--- config.mk ---
export PLATFORM = asap7
export DESIGN_NAME = vga_fifo_fill_ctrl
export DESIGN_NICKNAME = d
export VERILOG_FILES = /design/src/rtl/vga_fifo_fill_ctrl_pkg.sv /design/src/rtl/vga_fifo_fill_ctrl_space.sv /design/src/rtl/vga_fifo_fill_ctrl.sv
export SDC_FILE = /design/constraint.sdc
export NUM_CORES = 1
export LEC_CHECK = 0
export BUFFER_PORTS_ARGS = -buffer_cell BUFx2_ASAP7_75t_R
export CAP_MARGIN = 0
export CORE_MARGIN = 0.5
export CORE_UTILIZATION = 50
export CORNER = BC
export CTS_CLUSTER_DIAMETER = 50
export DETAILED_ROUTE_END_ITERATION = 7
export PLACE_DENSITY = 0.73
export SYNTH_ARGS = -nofsm -noshare
export SYNTH_HDL_FRONTEND = slang
export SYNTH_SLANG_ARGS = --single-unit
--- constraint.sdc ---
# times in ps, capacitances in fF
create_clock -name clk -period 583 [get_ports clk]
set_input_delay 29.15 -clock clk [delete_from_list [all_inputs] [get_ports clk]]
set_output_delay 29.15 -clock clk [all_outputs]
set_load 1 [all_outputs]
--- src/rtl/vga_fifo_fill_ctrl_pkg.sv ---
// Shared definitions for the VGA pixel-FIFO controllers: fill FSM state codes
// and the FIFO size / free-space width helpers.
package vga_fifo_fill_ctrl_pkg;

   typedef logic [1:0] fill_state_t;

   localparam fill_state_t ST_IDLE  = 2'd0;
   localparam fill_state_t ST_REQ   = 2'd1;
   localparam fill_state_t ST_FLUSH = 2'd2;

   function automatic int fifo_size(input int ptr_size);
      return 1 << ptr_size;
   endfunction

   // One extra bit over the depth width for the sign of a transiently negative free count.
   function automatic int free_w(input int ptr_size);
      return ptr_size + 2;
   endfunction

endpackage

--- src/rtl/vga_fifo_fill_ctrl_space.sv ---
// Free-space arithmetic for the pixel FIFO: free = size - depth - outstanding,
// and whether that leaves room for one more burst plus the reporting margin.
module vga_fifo_fill_ctrl_space
   import vga_fifo_fill_ctrl_pkg::*;
#(
   parameter int FIFO_PTR_SIZE = 8,
   parameter int BURST_LEN     = 16,
   parameter int MARGIN        = 2
) (
   input  logic [FIFO_PTR_SIZE:0] depth,
   input  logic [FIFO_PTR_SIZE:0] outstanding,
   output logic                   space_ok
);

   localparam int FW = free_w(FIFO_PTR_SIZE);
   localparam logic signed [FW-1:0] SIZE_S = FW'(fifo_size(FIFO_PTR_SIZE));
   localparam logic signed [FW-1:0] NEED_S = FW'(BURST_LEN + MARGIN);

   logic signed [FW-1:0] depth_s;
   logic signed [FW-1:0] out_s;
   logic signed [FW-1:0] free_s;

   always_comb begin
      depth_s  = $signed({1'b0, depth});
      out_s    = $signed({1'b0, outstanding});
      free_s   = SIZE_S - depth_s - out_s;
      space_ok = (free_s >= NEED_S);
   end

endmodule

--- src/rtl/vga_fifo_fill_ctrl.sv ---
// Write-side fill controller: issues Avalon-MM burst reads over a linear frame
// buffer whenever the pixel FIFO has room, and pushes returned beats into it.
module vga_fifo_fill_ctrl
   import vga_fifo_fill_ctrl_pkg::*;
#(
   parameter int FIFO_PTR_SIZE = 8,
   parameter int DATA_W        = 32,
   parameter int ADDR_W        = 32,
   parameter int BURST_LEN     = 16,
   parameter int BURST_W       = 5,
   parameter int MARGIN        = 2,
   parameter int FRAME_W       = 20
) (
   input  logic                     clk,
   input  logic                     reset_n,
   input  logic                     enable,
   input  logic [ADDR_W-1:0]        frame_base,
   input  logic [FRAME_W-1:0]       frame_words,
   input  logic                     frame_restart,
   input  logic [FIFO_PTR_SIZE:0]   fifo_depth_of,
   input  logic                     fifo_full,
   output logic                     fifo_wr_valid,
   output logic [DATA_W-1:0]        fifo_wr_data,
   output logic [ADDR_W-1:0]        avm_address,
   output logic                     avm_read,
   output logic [BURST_W-1:0]       avm_burstcount,
   input  logic                     avm_waitrequest,
   input  logic [DATA_W-1:0]        avm_readdata,
   input  logic                     avm_readdatavalid,
   output logic [FIFO_PTR_SIZE:0]   outstanding,
   output logic                     busy,
   output logic                     overflow_err
);

   localparam int OW         = FIFO_PTR_SIZE + 1;
   localparam int BYTE_SHIFT = $clog2(DATA_W / 8);

   fill_state_t         state_q,       state_d;
   logic                avm_read_q,    avm_read_d;
   logic [FRAME_W-1:0]  word_idx_q,    word_idx_d;
   logic [ADDR_W-1:0]   base_q,        base_d;
   logic [FRAME_W-1:0]  len_q,         len_d;
   logic [ADDR_W-1:0]   pend_base_q,   pend_base_d;
   logic [FRAME_W-1:0]  pend_len_q,    pend_len_d;
   logic                started_q,     started_d;
   logic [OW-1:0]       outstanding_q, outstanding_d;
   logic                wr_valid_q,    wr_valid_d;
   logic [DATA_W-1:0]   wr_data_q,     wr_data_d;
   logic                overflow_q,    overflow_d;

   logic                space_ok;
   logic                accept;
   logic [FRAME_W-1:0]  idx_step;
   logic [FRAME_W-1:0]  idx_adv;

   vga_fifo_fill_ctrl_space #(
      .FIFO_PTR_SIZE (FIFO_PTR_SIZE),
      .BURST_LEN     (BURST_LEN),
      .MARGIN        (MARGIN)
   ) u_space (
      .depth       (fifo_depth_of),
      .outstanding (outstanding_q),
      .space_ok    (space_ok)
   );

   always_comb begin
      state_d       = state_q;
      avm_read_d    = avm_read_q;
      word_idx_d    = word_idx_q;
      base_d        = base_q;
      len_d         = len_q;
      pend_base_d   = pend_base_q;
      pend_len_d    = pend_len_q;
      started_d     = started_q;

      accept   = avm_read_q && !avm_waitrequest;
      idx_step = word_idx_q + FRAME_W'(BURST_LEN);
      idx_adv  = (idx_step >= len_q) ? '0 : idx_step;

      outstanding_d = outstanding_q
                    + (accept            ? OW'(BURST_LEN) : '0)
                    - (avm_readdatavalid ? OW'(1)         : '0);

      // Beats belonging to the abandoned frame are dropped while flushing.
      wr_valid_d = avm_readdatavalid && (state_q != ST_FLUSH);
      wr_data_d  = avm_readdata;
      overflow_d = overflow_q | (wr_valid_q & fifo_full);

      if (accept) begin
         avm_read_d = 1'b0;
         word_idx_d = idx_adv;
      end

      if (frame_restart) begin
         pend_base_d = frame_base;
         pend_len_d  = frame_words;
      end

      case (state_q)
         ST_IDLE: begin
            if (frame_restart) begin
               if (outstanding_q == '0) begin
                  base_d     = frame_base;
                  len_d      = frame_words;
                  word_idx_d = '0;
                  started_d  = 1'b1;
               end else begin
                  state_d = ST_FLUSH;
               end
            end else if (started_q && enable && space_ok) begin
               avm_read_d = 1'b1;
               state_d    = ST_REQ;
            end
         end
         ST_REQ: begin
            // An unaccepted request rides into FLUSH and is finished there.
            if (frame_restart) begin
               state_d = ST_FLUSH;
            end else if (accept) begin
               state_d = ST_IDLE;
            end
         end
         ST_FLUSH: begin
            if (!avm_read_q && (outstanding_q == '0)) begin
               base_d     = pend_base_d;
               len_d      = pend_len_d;
               word_idx_d = '0;
               started_d  = 1'b1;
               state_d    = ST_IDLE;
            end
         end
         default: begin
            state_d    = ST_IDLE;
            avm_read_d = 1'b0;
         end
      endcase
   end

   always_ff @(posedge clk or negedge reset_n) begin
      if (!reset_n) begin
         state_q       <= ST_IDLE;
         avm_read_q    <= 1'b0;
         word_idx_q    <= '0;
         base_q        <= '0;
         len_q         <= '0;
         pend_base_q   <= '0;
         pend_len_q    <= '0;
         started_q     <= 1'b0;
         outstanding_q <= '0;
         wr_valid_q    <= 1'b0;
         wr_data_q     <= '0;
         overflow_q    <= 1'b0;
      end else begin
         state_q       <= state_d;
         avm_read_q    <= avm_read_d;
         word_idx_q    <= word_idx_d;
         base_q        <= base_d;
         len_q         <= len_d;
         pend_base_q   <= pend_base_d;
         pend_len_q    <= pend_len_d;
         started_q     <= started_d;
         outstanding_q <= outstanding_d;
         wr_valid_q    <= wr_valid_d;
         wr_data_q     <= wr_data_d;
         overflow_q    <= overflow_d;
      end
   end

   always_comb begin
      avm_address    = base_q + (ADDR_W'(word_idx_q) << BYTE_SHIFT);
      avm_read       = avm_read_q;
      avm_burstcount = BURST_W'(BURST_LEN);
      fifo_wr_valid  = wr_valid_q;
      fifo_wr_data   = wr_data_q;
      outstanding    = outstanding_q;
      busy           = (state_q != ST_IDLE) || (outstanding_q != '0);
      overflow_err   = overflow_q;
   end

endmodule

==> results of run 1 <==
==> cells by family (layout without fill, tap and decap cells) <==
kind of cell,after synthesis,count (layout),synth area share [%]
buffers and inverters,193,567,7.34
flip-flops,171,171,41.9
XOR/XNOR,86,86,8.91
AO/OA/AOI/OAI,312,312,21.3
adder cells (fa/ha/maj),27,27,2.43
other,2,176,0.0565
AND/OR/NAND/NOR,310,310,18.1
==> through the flow <==
stage / power (mW) / utilization, % / worst slack (ps) / instance area (sq um) / hold WS, ps
after CTS: 1.83 / 63.9 / 111 / 197 / 1.84
after global routing: 1.88 / 63.9 / 96.5 / 197 / -1.38
after floorplan: 1.23 / - / 218 / 162 / 12.2
after detailed placement: 1.37 / 56.3 / 181 / 173 / 30.3
final: 1.82 / 63.9 / 112 / 197 / -7.73
after global placement: 1.36 / 56.3 / 188 / 173 / 30.2
==> timing repair <==
item / 4_1_cts / 5_1_grt
hold endpoints to repair: 91 / 3
setup buffers: 0 / 0
hold buffers: 240 / 1
==> synth_stat cells (all sizes together) (9+ instances only) <==
cell type and count:
AND4 14, AO21 113, XOR2 35, OR3 19
NAND2 101, AO22 9, XNOR2 51, OR2 20
OA211 19, OR4 11, AND3 26, BUF 80
NOR2 23, OAI21 11, AO32 13, INV 113
MAJ 24, OA21 114, AND2 85, DFFASRHQN 171
==> routing by layer <==
layer	vias up	wire length, microns
M7	-	0
M6	0	0
M5	0	67
M4	109	253
M3	651	1720
M2	6566	1180
M1	4557	-
==> registers in the layout (all words and copies together) (netlist names) <==
| signal | flops |
|---|---|
| word_idx_q | 20 |
| state_q | 2 |
| started_q | 1 |
| overflow_err | 1 |
| fifo_wr_valid | 1 |
| pend_base_q | 32 |
| len_q | 20 |
| pend_len_q | 20 |
| base_q | 32 |
| avm_read | 1 |
| fifo_wr_data | 32 |
| outstanding | 9 |
==> worst max-delay path, cell delays in order, from the launching register on <==
cell	delay, ps
DFFASRHQNx1	56
NOR2x1	16
FAx1	23
MAJx2	29
OAI21x1	18
AO211x2	29
AO32x1	28
AO32x1	27
AOI21x1	17
OR3x1	32
OR3x1	32
OR3x1	27
XOR2x2	26
BUFx2	13
==> power by group <==
| part | switching, mW | internal, mW |
|---|---|---|
| Combinational | 0.341 | 0.508 |
| Clock | 0.178 | 0.245 |
| Sequential | 0.101 | 0.448 |
| Total | 0.621 | 1.20 |
==> final cells by class <==
class	count	area, sq um
Tap cell	130	3.79
Sequential cell	171	64.8
Timing Repair Buffer	422	31.0
Inverter	113	4.96
Clock inverter	8	1.20
Multi-Input combinational cell	735	78.6
Fill cell	1607	111
Tie cell	176	7.70
Clock buffer	24	4.88
==> final timing paths <==
path / end / depth (start not counted)
setup / recovery: avm_address[31] / 13
hold / removal: fifo_wr_data[21] / 2
setup reg to reg: word_idx_q[13] / 10
hold reg to reg: base_q[21] / 1
max in group asynchronous: base_q[30] / 3
min in group clk: avm_read / 4
==> impl_metrics.yaml, run 1 <==
placement:
  dp_cells: 1506
  gp_congestion: 0.546
  hpwlAfterDp_microns: 2110
  portBuffers: 176
yosys:
  synth.distinct_cells: 45
  synth_cells: 1101
  ys_seq_area_share_pct: 41.9
  synth_ff_type: "DFFASRHQNx1"
  avgSynthCellArea_sq_um: 0.141
  async_flop_share_pct: 100
  synth_top_area_share_pct: 41.9
  mappedNetlistArea_sq_um: 155
  ys_top_cells_by_area: "DFFASRHQNx1, OA21x2, AO21x1"
  post-synth-top-area-cell: "DFFASRHQNx1"
  ys_ff_latch: 171
  yosysWarnings: 1
timing:
  relSlewSlack_pct: 14.5
  tightest_slew_ps: 274
  drv_slew: 0
  holdWs_ps: -7.73
  fmax_ghz: 2.13
  period_minus_slack_ps: 471
  hold_violations: 4
  finalCritPeriodShare_pct: 80.7
  skew_ps: 5.52
  setup_viol: 0
  tns_ps: 0
  rsz0062_at_grt: "false"
global_route:
  grt_pass1_wl_microns: 5210
  grt_max_degree: 110
  use_m3_pct: 25.5
  grtUsagem4_pct: 2.14
  grtUsagem2_pct: 26.0
  grt_usage_pct: 11.5
  grt.busiest_layer: "M2"
  grt_pass1_vias: 11200
  gr-total-overflow: 0
detailed_routing:
  dr.pass1.iters: 4
  routedWlPerCell_microns: 1.81
  routed_via_density: 6.68
  drt_wl_total_microns: 3220
  drc: 0
  vias: 11900
  ant_nets: 0
  drt_iter0_drc: 221
min_path:
  hp-class: "in2async"
clocking:
  cts.sinks: 171
  worstSkewPairLatency_ps: 65
  tritoncts: "done"
  path_clk_slew_ps: 14
  cts.path.max_buffers: 2
  cts_resized: 0
  h-tree-depth: 4
  cts_root_buf: "BUFx4"
  numCtsBuffers: 17
floorplan:
  coreArea_sq_um: 308
  ios: 182
  die_w_microns: 18.6
  start_util_pct: 50.3
  die_h_microns: 18.6
  die_area_sq_um: 346
  num_rows: 65
critical_path:
  crit_path_max_fanout: 5
  r2r_slack_ps: 181
  crit_type: "reg2out"
  cp-end-kind: "primary output"
  startpoint: "word_idx_q[0]"
  r2r_start: "word_idx_q[4]"
  cp-start-kind: "register"
  arrival_ps: 441
  cp.required_ps: 554
pwr:
  peakVddDrop_mv: 2.76
  power.density_mw_per_mm2: 9250
  leakage_nw: 114
flow_run:
  cap_violations: 0
final_layout:
  final_common_cell: "BUFx2"
  drive_gt1_share_pct: 49.7
  syn_to_final_growth_pct: 27.2
  antenna_cells: 0
  stdcell_count: 1779
  mostFrequentLayoutCells: "BUFx2, TIEHIx1, DFFASRHQNx1"
  final_nets: 1739
status:
  status: "finished, violations left"
  violations: "hold timing"
(Power assumes the default switching activity.)
==> run 2: changes to the inputs <==
Settings changed: PLACE_DENSITY 0.73 to 0.76.
Clock period 583 ps to 390 ps, I/O delays scaled along.
==> run 2 against run 1 <==
Against the previous run:
- the flow finishes with violations (setup timing)
- critical path depth unchanged
- cell area up 5.1%
- setup slack worse by 120 ps
- clock skew up 0.12 ps
- power up 49%
- routed wire length up 5.5%
- die area unchanged
- clock-buffer cell count down 4
- sequential share of layout area down 1.6 points
- via count up 6.4%
- combinational power up 61%
- critical path type unchanged
- critical endpoint unchanged
- largest power group unchanged
==> impl_metrics.yaml, run 2 (synthesis gave the netlist of run 1 again) <==
status:
  status: "finished, violations left"
  violations: "setup timing"
detailed_routing:
  vias: 12600
  drt_wl_total_microns: 3400
  drt_iter0_drc: 261
  routed_via_density: 6.60
  ant_nets: 0
  dr.pass1.iters: 6
  drc: 0
  routedWlPerCell_microns: 1.77
clocking:
  cts.sinks: 171
  cts_root_buf: "BUFx4"
  tritoncts: "done"
  path_clk_slew_ps: 14
  h-tree-depth: 4
  numCtsBuffers: 17
  cts.path.max_buffers: 2
  worstSkewPairLatency_ps: 65
critical_path:
  r2r_cells: 12
  crit_path_top_delay_cell: "DFFASRHQNx1"
  startpoint: "word_idx_q[0]"
  cp-end-kind: "primary output"
  cp-start-kind: "register"
  cp_num_buf_inv: 1
  r2r_start: "word_idx_q[4]"
  cp_top_family: "compound AO/OA/AOI/OAI gates"
  reg2reg_to: "word_idx_q[19]"
  arrival_ps: 378
  crit_type: "reg2out"
  crit_path_max_fanout: 3
  path_cells: "NOR2x1, FAx1, MAJx2, OAI21x1, AO211x2, AO32x1, AO32x1, AOI21x1, OR3x1, OR3x2, OR3x1, XOR2x2, BUFx3"
  cp.required_ps: 371
  r2r_slack_ps: 7
  max_stage_delay_ps: 45
global_route:
  grt_max_degree: 68
  grt_pass1_vias: 11700
  gr-total-overflow: 0
  grt_pass1_wl_microns: 5410
  grt_usage_pct: 11.9
final_layout:
  postLayoutCoreUtil_pct: 67.2
  antenna_cells: 0
  final_nets: 1876
  mostFrequentLayoutCells: "BUFx2, TIEHIx1, DFFASRHQNx1"
  syn_to_final_growth_pct: 33.7
  drive_gt1_share_pct: 53.8
  final_common_cell: "BUFx2"
min_path:
  min_to: "overflow_err"
  hp-class: "in2reg"
  hp-start: "fifo_full"
  hold_depth: 5
timing:
  fmax_ghz: 2.51
  skew_ps: 5.64
  setup_viol: 1
  setup_slack_ps: -7.72
  drv_slew: 0
  relSlewSlack_pct: 34.7
  tightest_slew_ps: 209
  finalCritPeriodShare_pct: 102
  rsz0062_at_grt: "true"
  period_minus_slack_ps: 398
  hold_violations: 0
pwr:
  power_mw: 2.71
  power_frac_clock_pct: 20.6
  leakage_nw: 124
  p_int_mw: 1.76
  peakVddDrop_mv: 4.47
  power.density_mw_per_mm2: 13100
  power_frac_comb_pct: 50.5
  power.switching_mw: 0.952
  p_sw_share_pct: 35.1
  p_seq_share_pct: 28.9
floorplan:
  ios: 182
  die_h_microns: 18.6
  start_util_pct: 50.3
  die_area_sq_um: 346
  coreArea_sq_um: 308
  num_rows: 65
  die_w_microns: 18.6
flow_run:
  cap_violations: 0
placement:
  hpwlAfterDp_microns: 2160
  place_ws_ps: 9.22
  portBuffers: 176
  gp_congestion: 0.540
[run 2: worst max-delay path by stage]
stage,slack [ps],cells after the start,endpoint
finish,-8,13,avm_address[31]
global route,-17,13,avm_address[31]
CTS,-10,13,avm_address[31]
detailed placement,9,13,avm_address[31]
global placement,16,13,avm_address[31]
floorplan,35,12,avm_address[31]
[run 2: metal layers]
metal  part of all wire [%]  routed length (microns)  vias up  track usage (%)
M3                       54                     1830      740             26.6
M2                       35                     1210     6973             27.0
M4                      8.8                      299      104             2.20
M5                      1.9                       64        0             2.02
M7                        0                        0        -                0
M6                        0                        0        0                0
M1                        -                        -     4830                -
[run 2: metrics by stage]
stage               instances  TNS [ps]  hold WS, ps  cell area [sq um]
finish                   1915     -7.72         2.15                207
CTS                      1890     -13.7        -23.6                205
global placement         1528         0         20.5                175
floorplan                1275         0         2.60                162
global route             1915     -38.1        0.104                207
detailed placement       1528         0         20.6                175
[run 2: timing repair]
action / in CTS / in global routing
hold endpoints to repair: 220 / 11
setup buffers: 15 / 9
setup endpoints to repair: 7 / 6
gates resized for setup: 5 / 2
pin swaps: 12 / 10
cloned: 0 / 0
hold buffers: 316 / 16
[run 2: area by class of cell]
type	instances	area, sq um
inverter	113	4.99
tie	176	7.70
fill	1546	101
sequential	171	64.8
multi-input combinational	735	78.7
tap	130	3.79
timing repair buffer	559	41.8
clock buffer	20	3.75
clock inverter	11	1.47
[run 2: power groups by stage]
stage / clock network, mW / registers (mW) / logic [mW]
final: 0.558 / 0.784 / 1.37
after global routing: 0.582 / 0.791 / 1.42
after CTS: 0.563 / 0.783 / 1.36
after detailed placement: 0 / 0.796 / 1.26
after global placement: 0 / 0.795 / 1.25
after floorplan: 0 / 0.743 / 1.10
[run 2: worst reg2reg max path: cells and delay by family, from the launching register on]
kind / cells / stage delay, ps
flops: 1 / 49
buf+inv: 2 / 35
simple gates: 6 / 214
compound gates: 4 / 80
==> run 3: changes to the inputs <==
Settings changed: CORE_MARGIN 0.5 to 1.2, SYNTH_HIERARCHICAL set to 1, SYNTH_MINIMUM_KEEP_SIZE set to 0.
==> run 3 against run 2 <==
Against the previous run:
- worst hold slack got worse by 0.82 ps
- sequential cell count did not move
- combinational power fell by 12%
- fmax rose by 3.3%
- highest routed layer is now M7
- routed wire length fell by 1.3%
- via count fell by 4.5%
- cell area fell by 0.86%
- first-iteration DRC count fell by 1.9%
- power fell by 4.8%
- register-to-register slack improved by 8 ps
- the run now ends clean
- critical endpoint unchanged
- synthesized cell count fell by 4.2%
- utilization rose by 1.1 points
==> impl_metrics.yaml, run 3 <==
floorplan:
  coreArea_sq_um: 300
  start_util_pct: 50.6
  die_area_sq_um: 394
  num_rows: 64
  ios: 182
  die_w_microns: 19.8
  die_h_microns: 19.8
pwr:
  p_sw_share_pct: 34.1
  peakVddDrop_mv: 5.61
  p_seq_share_pct: 30.5
  p_int_mw: 1.70
  leakage_nw: 122
  power_frac_clock_pct: 23.1
  power.density_mw_per_mm2: 12600
  power.switching_mw: 0.881
  power_frac_comb_pct: 46.4
global_route:
  grt_max_degree: 90
  gr-total-overflow: 0
  grt_pass1_wl_microns: 5350
  grt_pass1_vias: 11400
  grt_usage_pct: 10.3
yosys:
  synthTopCellsByCount: "DFFASRHQNx1, NAND2x1, OA21x2, AO21x1, INVx1"
  synth.distinct_cells: 46
  avgSynthCellArea_sq_um: 0.144
  async_flop_share_pct: 100
  yosysWarnings: 33
  synthMostInstantiatedCell: "DFFASRHQNx1"
  post-synth-top-area-cell: "DFFASRHQNx1"
  ys_seq_area_share_pct: 42.6
  synth_ff_type: "DFFASRHQNx1"
  ys_ff_latch: 171
  synth_top_area_share_pct: 42.6
  ys_top_cells_by_area: "DFFASRHQNx1, OA21x2, NAND2x1"
  mappedNetlistArea_sq_um: 152
  synth_cells: 1055
final_layout:
  drive_gt1_share_pct: 55.7
  antenna_cells: 0
  stdcell_count: 1871
  mostFrequentLayoutCells: "BUFx2, TIEHIx1, DFFASRHQNx1"
  syn_to_final_growth_pct: 34.9
  final_common_cell: "BUFx2"
  n_fill_cell: 1538
  final_nets: 1832
timing:
  setup_viol: 0
  skew_ps: 5.14
  period_minus_slack_ps: 385
  drv_slew: 0
  rsz0062_at_grt: "true"
  tightest_slew_ps: 309
  fmax_ghz: 2.60
  relSlewSlack_pct: 3.51
  tns_ps: 0
  finalCritPeriodShare_pct: 98.7
  hold_violations: 0
placement:
  dp_cells: 1486
  hpwlAfterDp_microns: 2140
  portBuffers: 176
  gp_congestion: 0.549
clocking:
  cts_root_buf: "BUFx4"
  cts.path.max_buffers: 2
  numCtsBuffers: 17
  h-tree-depth: 4
  worstSkewPairLatency_ps: 64
  tritoncts: "done"
  cts.sinks: 171
  path_clk_slew_ps: 14
critical_path:
  crit_type: "reg2out"
  cp-start-kind: "register"
  arrival_ps: 365
  cp-end-kind: "primary output"
  cp.required_ps: 371
  crit_path_max_fanout: 4
detailed_routing:
  ant_nets: 0
  drc: 0
  routed_via_density: 6.46
  drt_iter0_drc: 256
  routedWlPerCell_microns: 1.79
  dr.pass1.iters: 4
  vias: 12100
  drt_wl_total_microns: 3350
status:
  status: "finished, final reports clean"
min_path:
  hp-class: "in2async"
flow_run:
  cap_violations: 0
run 3: stage by stage:
stage                     power (mW)  util, %  hold WS (ps)  cell area, sq um  worst slack [ps]
after floorplan                 1.69        -          2.60               160              48.9
after global placement          1.88     57.7          20.6               173              38.5
after detailed placement        1.89     57.7          20.6               173              33.8
after CTS                       2.56     67.4         -24.5               203             0.232
after global routing            2.67     68.3        -0.811               205             -5.54
final                           2.58     68.3          1.33               205              5.13
run 3: cell type report:
class / instances / area [sq um] / area share, %
inverter: 91 / 4.01 / 1.95
clock inverter: 12 / 1.84 / 0.895
clock buffer: 20 / 4.01 / 1.95
tie: 176 / 7.70 / 3.75
timing repair buffer: 551 / 41.2 / 20.1
multi-input combinational: 722 / 77.9 / 37.9
sequential: 171 / 64.8 / 31.6
tap: 128 / 3.73 / 1.82
run 3: cells by family after synthesis:
family / after synthesis / share of synthesized area, %
simple gates: 324 / 19.7
flops: 171 / 42.6
xor+xnor: 95 / 10.1
fa+ha+maj: 28 / 2.51
compound gates: 275 / 18.8
buf+inv: 160 / 6.20
other cells: 2 / 0.0575
run 3: critical path: stages (launching register included):
cell	delay [ps]
DFFASRHQNx1	48
XNOR2x2	29
OR4x1	26
AO221x1	23
AND3x2	17
OA21x2	23
OA22x2	22
OR5x1	42
OR5x1	32
XOR2x2	25
BUFx2	13
run 3: final timing paths:
kind                       slack, ps        startpoint          endpoint  depth (start not counted)
setup / recovery                   5     word_idx_q[6]   avm_address[31]                         10
hold / removal                     1           reset_n        base_q[10]                          3
setup reg to reg                  15     word_idx_q[5]     word_idx_q[8]                         11
hold reg to reg                   47         started_q         started_q                          2
max in group asynchronous        226           reset_n    pend_len_q[15]                          4
min in group clk                   3  avm_readdata[29]  fifo_wr_data[29]                          5
run 3: power by group through the flow:
stage,sequential (mW),combinational (mW),clock [mW]
after floorplan,0.775,0.919,0
after global placement,0.800,1.08,0
after detailed placement,0.801,1.09,0
after global routing,0.794,1.25,0.619
final,0.787,1.20,0.596
after CTS,0.785,1.18,0.597
run 3: what timing repair did:
action | CTS | global route
pin swaps | 4 | 12
gates resized for setup | 2 | 2
hold endpoints to repair | 179 | 12
hold buffers | 308 | 22
endpoints found under the setup margin | 7 | 6
setup buffers | 11 | 12
run 3: routing by layer:
layer / global-route usage [%] / up-vias / wire length, microns
M1: - / 4658 / -
M2: 23.1 / 6626 / 1220
M3: 21.8 / 667 / 1730
M4: 2.48 / 124 / 285
M5: 2.75 / 2 / 113
M6: 0 / 2 / 0
M7: 0 / - / 4
